## config.mk

```make
export PLATFORM = asap7
export DESIGN_NAME = id_ex_reg
export DESIGN_NICKNAME = d
export VERILOG_FILES = /design/src/rtl/id_ex_reg.sv
export SDC_FILE = /design/constraint.sdc
export NUM_CORES = 1
export LEC_CHECK = 0
export ABC_CLOCK_PERIOD_IN_PS = 380
export BUFFER_PORTS_ARGS = -buffer_cell BUFx2_ASAP7_75t_R
export CAP_MARGIN = 10
export CORE_ASPECT_RATIO = 1.1
export CORE_MARGIN = 0.5
export CORE_UTILIZATION = 45
export CORNER = WC
export DETAILED_ROUTE_END_ITERATION = 10
export PLACE_DENSITY = 0.84
export SLEW_MARGIN = 20
export SYNTH_ARGS = -nofsm -noshare
export SYNTH_HDL_FRONTEND = slang
export SYNTH_SLANG_ARGS = --single-unit
```

## constraint.sdc

```tcl
# times in ps, capacitances in fF
create_clock -name clk -period 380 [get_ports clk]
set_input_delay 57 -clock clk [delete_from_list [all_inputs] [get_ports clk]]
set_output_delay 57 -clock clk [all_outputs]
set_load 3 [all_outputs]
```

## src/rtl/id_ex_reg.sv

```systemverilog
// ID/EX pipeline register: captures decode operands for execute, with flush > stall > load
// priority and write-back refresh of captured operands. Optional counters: IDEX_PERF_CNT_EN.
module id_ex_reg #(
   parameter int XLEN   = 32,
   parameter int CTRL_W = 16
) (
   input  logic              clk,
   input  logic              rstn,
   input  logic              stall,
   input  logic              flush,
   input  logic              id_valid,
   input  logic [XLEN-1:0]   id_pc,
   input  logic [XLEN-1:0]   id_readdata1,
   input  logic [XLEN-1:0]   id_readdata2,
   input  logic [XLEN-1:0]   id_imm,
   input  logic [4:0]        id_rs1,
   input  logic [4:0]        id_rs2,
   input  logic [4:0]        id_rd,
   input  logic [CTRL_W-1:0] id_ctrl,
   input  logic              wb_we,
   input  logic [4:0]        wb_rd,
   input  logic [XLEN-1:0]   wb_data,
   output logic              ex_valid,
   output logic [XLEN-1:0]   ex_pc,
   output logic [XLEN-1:0]   ex_readdata1,
   output logic [XLEN-1:0]   ex_readdata2,
   output logic [XLEN-1:0]   ex_imm,
   output logic [4:0]        ex_rs1,
   output logic [4:0]        ex_rs2,
   output logic [4:0]        ex_rd,
   output logic [CTRL_W-1:0] ex_ctrl
`ifdef IDEX_PERF_CNT_EN
   ,
   output logic [31:0]       stall_cnt,
   output logic [31:0]       bubble_cnt
`endif
);

   // Stage control: flush inserts a bubble, stall holds the slot, otherwise the slot loads.
   // Register x0 is never a forwarding source, so wb_rd == 0 cannot refresh an operand.
   logic wb_live;
   logic ld_hit1, ld_hit2;
   logic st_hit1, st_hit2;

   assign wb_live = wb_we && (wb_rd != 5'd0);
   assign ld_hit1 = wb_live && (wb_rd == id_rs1);
   assign ld_hit2 = wb_live && (wb_rd == id_rs2);
   assign st_hit1 = wb_live && (wb_rd == ex_rs1);
   assign st_hit2 = wb_live && (wb_rd == ex_rs2);

   always_ff @(posedge clk or negedge rstn) begin
      if (!rstn) begin
         ex_valid     <= 1'b0;
         ex_pc        <= '0;
         ex_readdata1 <= '0;
         ex_readdata2 <= '0;
         ex_imm       <= '0;
         ex_rs1       <= '0;
         ex_rs2       <= '0;
         ex_rd        <= '0;
         ex_ctrl      <= '0;
      end else if (flush) begin
         ex_valid     <= 1'b0;
         ex_pc        <= '0;
         ex_readdata1 <= '0;
         ex_readdata2 <= '0;
         ex_imm       <= '0;
         ex_rs1       <= '0;
         ex_rs2       <= '0;
         ex_rd        <= '0;
         ex_ctrl      <= '0;
      end else if (stall) begin
         // A held instruction keeps tracking write-backs to its source registers.
         if (st_hit1) ex_readdata1 <= wb_data;
         if (st_hit2) ex_readdata2 <= wb_data;
      end else begin
         ex_valid     <= id_valid;
         ex_pc        <= id_pc;
         ex_readdata1 <= ld_hit1 ? wb_data : id_readdata1;
         ex_readdata2 <= ld_hit2 ? wb_data : id_readdata2;
         ex_imm       <= id_imm;
         ex_rs1       <= id_rs1;
         ex_rs2       <= id_rs2;
         ex_rd        <= id_rd;
         ex_ctrl      <= id_ctrl;
      end
   end

`ifdef IDEX_PERF_CNT_EN
   logic bubble_edge;
   assign bubble_edge = flush || (!stall && !id_valid);

   always_ff @(posedge clk or negedge rstn) begin
      if (!rstn) begin
         stall_cnt  <= '0;
         bubble_cnt <= '0;
      end else begin
         if (stall && !flush && (stall_cnt != 32'hFFFF_FFFF))
            stall_cnt <= stall_cnt + 32'd1;
         if (bubble_edge && (bubble_cnt != 32'hFFFF_FFFF))
            bubble_cnt <= bubble_cnt + 32'd1;
      end
   end
`endif

endmodule

```

==> key figures, run 1 <==
Route
  – Routed WL: 3630 µm
  – DR vias/cell: ~6.5
  – Initial DRC Count: 255
  – Post-DRT Antenna Nets: 0
  – DRC viols: 0
  – Routed wire per std cell: between 2 and 2.5 µm
  – Vias: between 10000 and 15000
  – Drt pass-1 iters: 6

Timing
  – Final setup viols: 65
  – Worst-Margin Slew: 242 ps
  – Slew Limit Fails: 0
  – Worst Slack Setup Final: -46.5 ps
  – Setup TNS: -2747 ps
  – Fmax: 2340 MHz
  – Fin crit period: 427 ps
  – Clk_skew: 9.06 ps
  – Final Hold Violating Endpoints: 0
  – Post-route clock period utilization: 1.12
  – Unrepaired setup endpoints after global routing: true
  – Slew HR: 0.245

Placement
  – Placer Congestion: roughly 0.57
  – DP HPWL: about 2200 µm
  – Port bufs: roughly 360
  – Pre-CTS setup slack: -39.4 ps
  – Placed cell count: roughly 1400

Flow run
  – Max Cap Viol: 0

Die
  – Placeable Area: 248 µm²
  – Die W: around 16 µm
  – Starting Density: 0.458
  – Area of the die: 285 µm²
  – DIE HEIGHT: 17.7 µm
  – IO Count: between 300 and 400
  – Row Count: 61

Setup path
  – Worst Path Required: 472 ps
  – Nature of the critical path startpoint: flop
  – Worst Path Class, Setup: flop to flop
  – CP Data Arrival Time: about 520 ps
  – Crit path capture type: flop
  – CP max FO: 22

Global route
  – First-pass GRT wire length: 5320 µm
  – Largest net degree at the start of global routing: 97
  – Tot GR Track Use: 0.147
  – Number of global-route vias before repair: roughly 10000
  – Grt total ovfl: 0

Cells and area
  – Synthesis-to-finish area growth: 56.5%
  – Share of post-route cells with drive strength above 1: 0.634
  – Fin nets: approximately 1800
  – Diode count: 0
  – Filler instances: ~980
  – Seq. cell area: approximately 61 µm²
  – Final cell count without fillers: about 1700
  – Area of the multi-input gates: a little over 40 µm²

Power
  – Sw Share: 0.328
  – VDD IR-drop max: roughly 2.9 mV
  – Power Density: 5010 mW/mm²
  – Sw power: 292 µW
  – Clk pwr share: 0.394
  – Sequential share of power: 0.326
  – Internal: 597 µW
  – Leak: 2.03 µW
  – Comb power frac: 0.279

Clock network
  – CTS Buf Count: 17
  – Max H-tree Level: 4
  – Max clock buf depth: 2
  – Clock sink count: 160
  – Clk Latency, worst-skew pair: 126 ps
  – Clock transition at path regs: between 20 and 30 ps
  – Root Driver: BUFx4
  – CTS tree: done

Outcome
  – Status: complete, but fails checks
  – Failing checks: negative setup slack

Synth
  – Synth Register Bits: between 150 and 200
  – Syn Area/Cell: roughly 0.15 µm²
  – Cell count after synthesis: 761
  – Yosys warns: 1
  – Synth cell types: 20
  – Mapped Area: 114 µm²
  – Seq/Total Area, Yosys: 0.534

Hold path
  – Worst Hold Class: input port to flop
==> final timing paths <==
kind | startpoint | end | slack, ps | depth (start not counted)
worst min-delay path | wb_data[11] | ex_readdata2[11] | 8 | 3
max in group asynchronous | rstn | ex_rd[3] | 297 | 4
min in group asynchronous | rstn | ex_readdata1[27] | 10 | 4
worst max register to register | ex_rs1[2] | ex_readdata1[18] | -47 | 6
worst max-delay path | ex_rs1[2] | ex_readdata1[18] | -47 | 6
worst min register to register | ex_readdata2[19] | ex_readdata2[19] | 114 | 2
==> flip-flops by register name (all words and copies together), names as in the netlist <==
| name | flops |
|---|---|
| ex_rd | 5 |
| ex_imm | 32 |
| ex_rs1 | 5 |
| ex_rs2 | 5 |
| ex_ctrl | 16 |
| ex_readdata1 | 32 |
| ex_pc | 32 |
| ex_valid | 1 |
| ex_readdata2 | 32 |
==> logic make-up after synthesis <==
kind of cell / share of synthesized area
other cells: 0.000385
xor+xnor: 0.0282
simple gates: 0.159
compound gates: 0.179
flops: 0.534
buf+inv: 0.100
==> layout by cell type (no fill, tap or decap), drive strengths merged <==
cell type / n
AND3: 2
OA21: 1
OR4: 1
XOR2: 10
AOI211: 2
TIEHI: 160
BUF: 708
CKINVDC: 2
AND5: 2
AND4: 2
XNOR2: 10
AO222: 64
NOR3: 2
INV: 171
NOR2: 1
DFFASRHQN: 160
AO32: 2
AO21: 96
AND2: 193
==> synthesized netlist by cell type <==
cell | number | share of area
AND2x2 | 193 | 0.15
INVx1 | 162 | 0.062
DFFASRHQNx1 | 160 | 0.53
AO21x1 | 96 | 0.074
AO222x2 | 64 | 0.099
BUFx2 | 42 | 0.027
XNOR2x2 | 10 | 0.014
XOR2x2 | 10 | 0.014
BUFx6f | 6 | 0.0077
AND3x1 | 2 | 0.0015
AND4x2 | 2 | 0.0021
AND5x1 | 2 | 0.0021
AO32x2 | 2 | 0.0023
AOI211x1 | 2 | 0.0031
BUFx8 | 2 | 0.0031
NOR3x1 | 2 | 0.0028
NOR2x1 | 1 | 0.00077
OA21x2 | 1 | 0.00090
OR4x1 | 1 | 0.00090
TIEHIx1 | 1 | 0.00038
==> power groups by stage <==
| stage | Sequential [µW] | Combinational [µW] | Clock, µW |
|---|---|---|---|
| detailed placement | 296 | 200 | 0 |
| floorplan | 295 | 122 | 0 |
| CTS | 290 | 237 | 352 |
| global route | 292 | 258 | 365 |
| finish | 291 | 249 | 351 |
| global placement | 296 | 198 | 0 |
==> per-stage QoR <==
step / hold slack (ps) / power [µW] / utilization / cell area, µm²
after detailed placement: 76.6 / 496 / 0.606 / 150
final: 8.25 / 891 / 0.717 / 178
after floorplan: 28.8 / 418 / - / 121
after global routing: 0.176 / 915 / 0.717 / 178
after CTS: 0.242 / 879 / 0.706 / 175
after global placement: 75.4 / 494 / 0.606 / 150
==> routing by layer <==
layer / track usage / wire length, µm / vias up / share of wire
M1: - / - / 3930 / -
M2: 0.304 / 987 / 5590 / 0.27
M3: 0.317 / 1870 / 1262 / 0.51
M4: 0.0503 / 564 / 256 / 0.16
M5: 0.0504 / 209 / 2 / 0.058
M6: 0 / 0 / 0 / 0
M7: 0 / 0 / - / 0
==> worst max-delay path, stage by stage (launching register included) <==
cell and delay (ps):
DFFASRHQNx1 99, XOR2x2 56, AND3x1 36, AND4x2 57, AO32x2 58, BUFx12f 39, AO222x2 44
==> cell type report <==
type                    instances  share of cell area
flip-flops and latches        160               0.341
repair buffers                687               0.294
multi-input cells             388               0.234
inverters                     162              0.0407
tie cells                     160              0.0394
clock buffers                  21              0.0226
well taps                     122              0.0200
clock inverters                11             0.00894
==> timing repair <==
item                       4_1_cts  5_1_grt
setup endpoints to repair       65       71
setup buffers                    1        4
hold endpoints to repair       212       43
gates cloned                     0        1
hold buffers                   257       28
Power figures use the tool's default switching activity.
==> run 2, diff against run 1 <==
--- a/config.mk
+++ b/config.mk
@@ -13,6 +13,7 @@
 export CORE_UTILIZATION = 45
 export CORNER = WC
 export DETAILED_ROUTE_END_ITERATION = 10
+export MAX_ROUTING_LAYER = M5
 export PLACE_DENSITY = 0.84
 export SLEW_MARGIN = 20
 export SYNTH_ARGS = -nofsm -noshare
==> run 2 against run 1 <==
Via count is 1.2% lower. Cell count decreased by 0.47%. Global-route usage rose by 3.7 points. Clock skew about the same. Critical path depth unchanged. Clock power is 7.4% lower. Critical endpoint is now ex_readdata2[10]. Worst hold slack worse by 1.5 ps. Worst setup slack worse by 1.1 ps. Core utilization down 0.41 points. The run still ends with negative setup slack unresolved. Non-clock buffer count down 7.
==> key figures, run 2 (synthesis results as in run 1) <==
Die
  – Die W: between 15 and 20 µm
  – IO Count: approximately 360
  – Placeable Area: between 200 and 250 µm²
  – DIE HEIGHT: between 15 and 20 µm
  – Starting Density: 0.458
  – Row Count: 61
  – Area of the die: 285 µm²

Global route
  – Number of global-route vias before repair: 10100
  – Largest net degree at the start of global routing: between 90 and 100
  – Tot GR Track Use: 0.184
  – First-pass GRT wire length: slightly above 5000 µm
  – Grt total ovfl: 0

Setup path
  – CP max stage cell: DFFASRHQNx1
  – Crit path capture type: flop
  – Worst Path Required: 471 ps
  – Slowest Stage Delay on Critical Path: slightly below 100 ps
  – Reg2Reg Setup Slack: -48 ps
  – CP max FO: 12
  – CP Data Arrival Time: 519 ps
  – Nature of the critical path startpoint: flop
  – Worst Path Class, Setup: flop to flop
  – Cell Chain, Critical Path: XOR2x2 -> AND3x1 -> AND4x2 -> AO32x2 -> BUFx6f -> AO222x2
  – Cell family with most CP delay: compound AO/OA/AOI/OAI gates
  – WP buf/inv: 1

Outcome
  – Status: complete, but fails checks
  – Failing checks: negative setup slack

Cells and area
  – Post-layout util: 0.713
  – Synthesis-to-finish area growth: 55.6%
  – Fin nets: about 1800
  – Commonest non-fill, non-tap cells in the layout: 639 x BUFx2, 193 x AND2x2, 160 x DFFASRHQNx1, 160 x TIEHIx1, 156 x INVx1
  – Most common cell after layout, fill and taps aside: BUFx2
  – Diode count: 0
  – Filler instances: 1040
  – Share of post-route cells with drive strength above 1: 0.632

Placement
  – Placer Congestion: between 0.6 and 0.7
  – DP HPWL: 2160 µm
  – Port bufs: 361
  – Pre-CTS setup slack: -39.9 ps

Timing
  – WHS: 6.72 ps
  – Fin crit period: between 400 and 500 ps
  – Fmax: ~2300 MHz
  – Final setup viols: 65
  – Unrepaired setup endpoints after global routing: true
  – Slew Limit Fails: 0
  – Post-route clock period utilization: 1.13
  – Worst-Margin Slew: 132 ps
  – Slew HR: 0.587
  – Final Hold Violating Endpoints: 0
  – Setup TNS: -2708 ps
  – Worst Slack Setup Final: -47.6 ps
  – Clk_skew: approximately 9 ps

Power
  – Sw Share: 0.318
  – Comb power frac: 0.287
  – Leak: roughly 2.0 µW
  – VDD IR-drop max: around 2.8 mV
  – Clk pwr share: 0.376
  – Sequential share of power: 0.337
  – Power Density: roughly 5000 mW/mm²
  – Total Power: roughly 860 µW
  – Internal: 587 µW
  – Sw power: roughly 270 µW

Route
  – Initial DRC Count: around 270
  – Vias: ~11000
  – Routed wire per std cell: ~2 µm
  – Drt pass-1 iters: 4
  – DR vias/cell: 6.41
  – Post-DRT Antenna Nets: 0
  – Routed WL: between 3000 and 4000 µm
  – DRC viols: 0

Clock network
  – Clock sink count: 160
  – Clock transition at path regs: 24 ps
  – Max H-tree Level: 4
  – CTS Buf Count: 17
  – Max clock buf depth: 2
  – CTS tree: done
  – Root Driver: BUFx4
  – Clk Latency, worst-skew pair: ~120 ps

Hold path
  – Worst Hold Class: input port to flop

Flow run
  – Max Cap Viol: 0
==> run 2: final cells by class <==
class                           count  area [µm²]  share of cell area
Timing Repair Buffer              680        52.1               0.295
Multi-Input combinational cell    388        41.6               0.235
Tie cell                          160        7.00              0.0396
Clock buffer                       23        4.04              0.0228
Sequential cell                   160        60.7               0.343
Clock inverter                      8       0.685             0.00388
Inverter                          162        7.22              0.0408
Tap cell                          122        3.56              0.0201
==> run 2: per-layer routing <==
metal / up-vias / global-route usage / wire (µm)
M3: 1212 / 0.300 / 1770
M4: 240 / 0.0520 / 554
M5: 0 / 0.0429 / 176
M1: 3915 / - / -
M7: - / - / 0
M2: 5546 / 0.297 / 997
M6: 0 / - / 0
==> run 2: repair_timing <==
action	in CTS	in global routing
hold endpoints to repair	212	41
hold buffers	238	38
gates cloned	1	0
endpoints found under the setup margin	65	71
setup buffers	0	2
==> run 2: power groups by stage <==
stage / logic (µW) / registers [µW] / clock network [µW]
after floorplan: 122 / 295 / 0
after global placement: 198 / 296 / 0
after detailed placement: 200 / 296 / 0
after CTS: 234 / 291 / 325
after global routing: 256 / 292 / 338
final: 248 / 291 / 325
==> run 2: path summary, 6_finish.rpt <==
kind / from / endpoint / depth (start not counted)
worst max register to register: ex_rs2[4] / ex_readdata2[10] / 6
worst min-delay path: wb_data[26] / ex_readdata2[26] / 3
worst min register to register: ex_readdata1[27] / ex_readdata1[27] / 2
min in group asynchronous: rstn / ex_readdata1[14] / 4
max in group asynchronous: rstn / ex_ctrl[10] / 4
worst max-delay path: ex_rs2[4] / ex_readdata2[10] / 6
==> run 2: worst reg2reg max path, delay by kind of cell, from the launching register on <==
family          cells  stage delay (ps)
simple gates        2               91
xor+xnor            1               60
compound gates      2              107
buf+inv             1               40
flops               1               99
==> run 2: metrics by stage <==
step | cells | instance area [µm²]
CTS | 1662 | 173
floorplan | 920 | 121
global route | 1703 | 177
detailed placement | 1392 | 150
global placement | 1392 | 150
finish | 1703 | 177
==> run 3, diff against run 2 <==
--- a/config.mk
+++ b/config.mk
@@ -7,7 +7,7 @@
 export LEC_CHECK = 0
 export ABC_CLOCK_PERIOD_IN_PS = 380
 export BUFFER_PORTS_ARGS = -buffer_cell BUFx2_ASAP7_75t_R
-export CAP_MARGIN = 10
+export CAP_MARGIN = 25
 export CORE_ASPECT_RATIO = 1.1
 export CORE_MARGIN = 0.5
 export CORE_UTILIZATION = 45
@@ -15,6 +15,7 @@
 export DETAILED_ROUTE_END_ITERATION = 10
 export MAX_ROUTING_LAYER = M5
 export PLACE_DENSITY = 0.84
+export REMOVE_ABC_BUFFERS = 1
 export SLEW_MARGIN = 20
 export SYNTH_ARGS = -nofsm -noshare
 export SYNTH_HDL_FRONTEND = slang
==> run 3 against run 2 <==
Die area unchanged. First-iteration DRC count up 3.3%. Largest cell class unchanged. Worst setup slack better by 0.75 ps. Non-clock buffer count up 7. Cell count up 0.47%. Clock-buffer cell count unchanged. Maximum frequency up 0.18%. The flow still finishes with violations (negative setup slack). Routed wire length up 4.4%. Largest power group unchanged. Critical endpoint unchanged. Sequential power about the same. Highest routed layer unchanged.
==> key figures, run 3 (synthesis results as in run 1) <==
Outcome
  – Status: complete, but fails checks
  – Failing checks: negative setup slack

Hold path
  – Hold depth: 3
  – Worst Hold Class: input port to flop
  – Hold_sp: wb_data[9]

Die
  – DIE HEIGHT: between 15 and 20 µm
  – Row Count: 61
  – Die W: 16.2 µm
  – IO Count: ~360
  – Placeable Area: between 200 and 250 µm²
  – Starting Density: 0.458
  – Area of the die: between 200 and 300 µm²

Cells and area
  – Commonest non-fill, non-tap cells in the layout: 648 x BUFx2, 193 x AND2x2, 160 x DFFASRHQNx1, 160 x TIEHIx1, 152 x INVx1
  – Post-layout util: 0.716
  – Filler instances: about 1000
  – Most common cell after layout, fill and taps aside: BUFx2
  – Synthesis-to-finish area growth: 56.5%
  – Diode count: 0
  – Final cell count without fillers: roughly 1700
  – Fin nets: roughly 1800
  – Share of post-route cells with drive strength above 1: 0.636

Route
  – Routed WL: roughly 3700 µm
  – DR vias/cell: 6.50
  – Initial DRC Count: about 280
  – Drt pass-1 iters: 4
  – Post-DRT Antenna Nets: 0
  – DRC viols: 0
  – Routed wire per std cell: about 2.1 µm
  – Vias: between 10000 and 15000

Placement
  – Port bufs: between 300 and 400
  – Placed cell count: between 1000 and 1500
  – DP HPWL: 2230 µm
  – Placer Congestion: roughly 0.62

Global route
  – Largest net degree at the start of global routing: 97
  – Tot GR Track Use: 0.195
  – M4 Use GR: 0.0609
  – Number of global-route vias before repair: ~10000
  – First-pass GRT wire length: approximately 5400 µm
  – Top Usage Layer GRT: M2
  – Grt total ovfl: 0
  – GR Util M2: 0.324
  – M3 GRT Util: 0.311

Setup path
  – R2r worst-path depth: 6
  – Nature of the critical path startpoint: flop
  – Worst Path Required: approximately 470 ps
  – Worst r2r src: ex_rs2[2]
  – Cell Chain, Critical Path: XOR2x2 -> AND3x1 -> AND4x2 -> AO32x2 -> BUFx12f -> AO222x2
  – CP Data Arrival Time: slightly above 500 ps
  – CP max stage cell: DFFASRHQNx1
  – Crit path capture type: flop
  – CP max FO: 24
  – Slowest Stage Delay on Critical Path: 99 ps
  – Origin of the worst setup path: ex_rs2[2]
  – Worst Path Class, Setup: flop to flop

Timing
  – Worst Slack Setup Final: -46.9 ps
  – Fin crit period: 427 ps
  – Slew Limit Fails: 0
  – Setup TNS: -2643 ps
  – Post-route clock period utilization: 1.12
  – Fmax: between 2000 and 2500 MHz
  – Final setup viols: 65
  – Slew HR: 0.340
  – Clk_skew: approximately 7.2 ps
  – Final Hold Violating Endpoints: 0
  – Unrepaired setup endpoints after global routing: true
  – Worst-Margin Slew: 211 ps

Clock network
  – Clock transition at path regs: ~23 ps
  – Root Driver: BUFx4
  – CTS tree: done
  – Clk Latency, worst-skew pair: roughly 120 ps
  – Max H-tree Level: 4
  – CTS Buf Count: 17
  – Max clock buf depth: 2
  – Clock sink count: between 150 and 200

Power
  – VDD IR-drop max: between 2 and 3 mV
  – Power Density: between 5000 and 6000 mW/mm²
  – Leak: 2.03 µW

Flow run
  – Max Cap Viol: 0
## run 3: changes by cell type in the layout (fill, tap and decap cells not counted), sizes merged
cell / delta
CKINVDC: +1
BUF: +7
## run 3: path summary, 6_finish.rpt
| check | endpoint | slack (ps) |
|---|---|---|
| min in group asynchronous | ex_imm[12] | 14 |
| hold reg to reg | ex_readdata2[4] | 113 |
| max in group asynchronous | ex_readdata1[29] | 295 |
| setup reg to reg | ex_readdata2[10] | -47 |
| setup / recovery | ex_readdata2[10] | -47 |
| hold / removal | ex_readdata1[9] | 10 |
## run 3: final cells by class
cell class | instances | area [µm²] | share of cell area
clock buffer | 23 | 4.34 | 0.0244
clock inverter | 9 | 1.08 | 0.00607
inverter | 162 | 7.32 | 0.0412
multi-input combinational | 388 | 41.6 | 0.234
sequential | 160 | 60.7 | 0.341
tap | 122 | 3.56 | 0.0200
tie | 160 | 7.00 | 0.0394
timing repair buffer | 687 | 52.3 | 0.294
## run 3: what timing repair did
item	CTS	global route
hold buffers	251	35
pin swaps	1	0
setup buffers	3	3
setup endpoints to repair	69	73
endpoints found under the hold margin	211	47
gates cloned	0	1
## run 3: layer usage
metal,part of all wire,wire [µm]
M4,0.18,647
M6,0,0
M5,0.041,148
M2,0.28,1030
M7,0,0
M3,0.50,1820
## run 3: report_power, final
group	total (µW)	switching, µW	internal [µW]
Sequential	291	7.79	283
Clock	352	158	194
Combinational	250	121	128
## run 3: critical path: cells and delay by family (launching register included)
kind / cells / cell delay [ps]
and+or+nand+nor: 2 / 92
buffers and inverters: 1 / 38
DFF: 1 / 99
xor gates and xnor gates: 1 / 57
AOI/OAI and AO/OA: 2 / 103
## run 3: metrics by stage
step           total power (µW)  hold slack [ps]  instance area (µm²)  setup WS [ps]
5_1_grt                     916           -0.164                  178          -46.9
3_3_place_gp                494             81.3                  150          -36.3
2_1_floorplan               412             28.8                  116           -514
6_report                    893             9.56                  178          -46.9
4_1_cts                     879           0.0891                  175          -36.3
3_5_place_dp                496             81.6                  150          -38.5
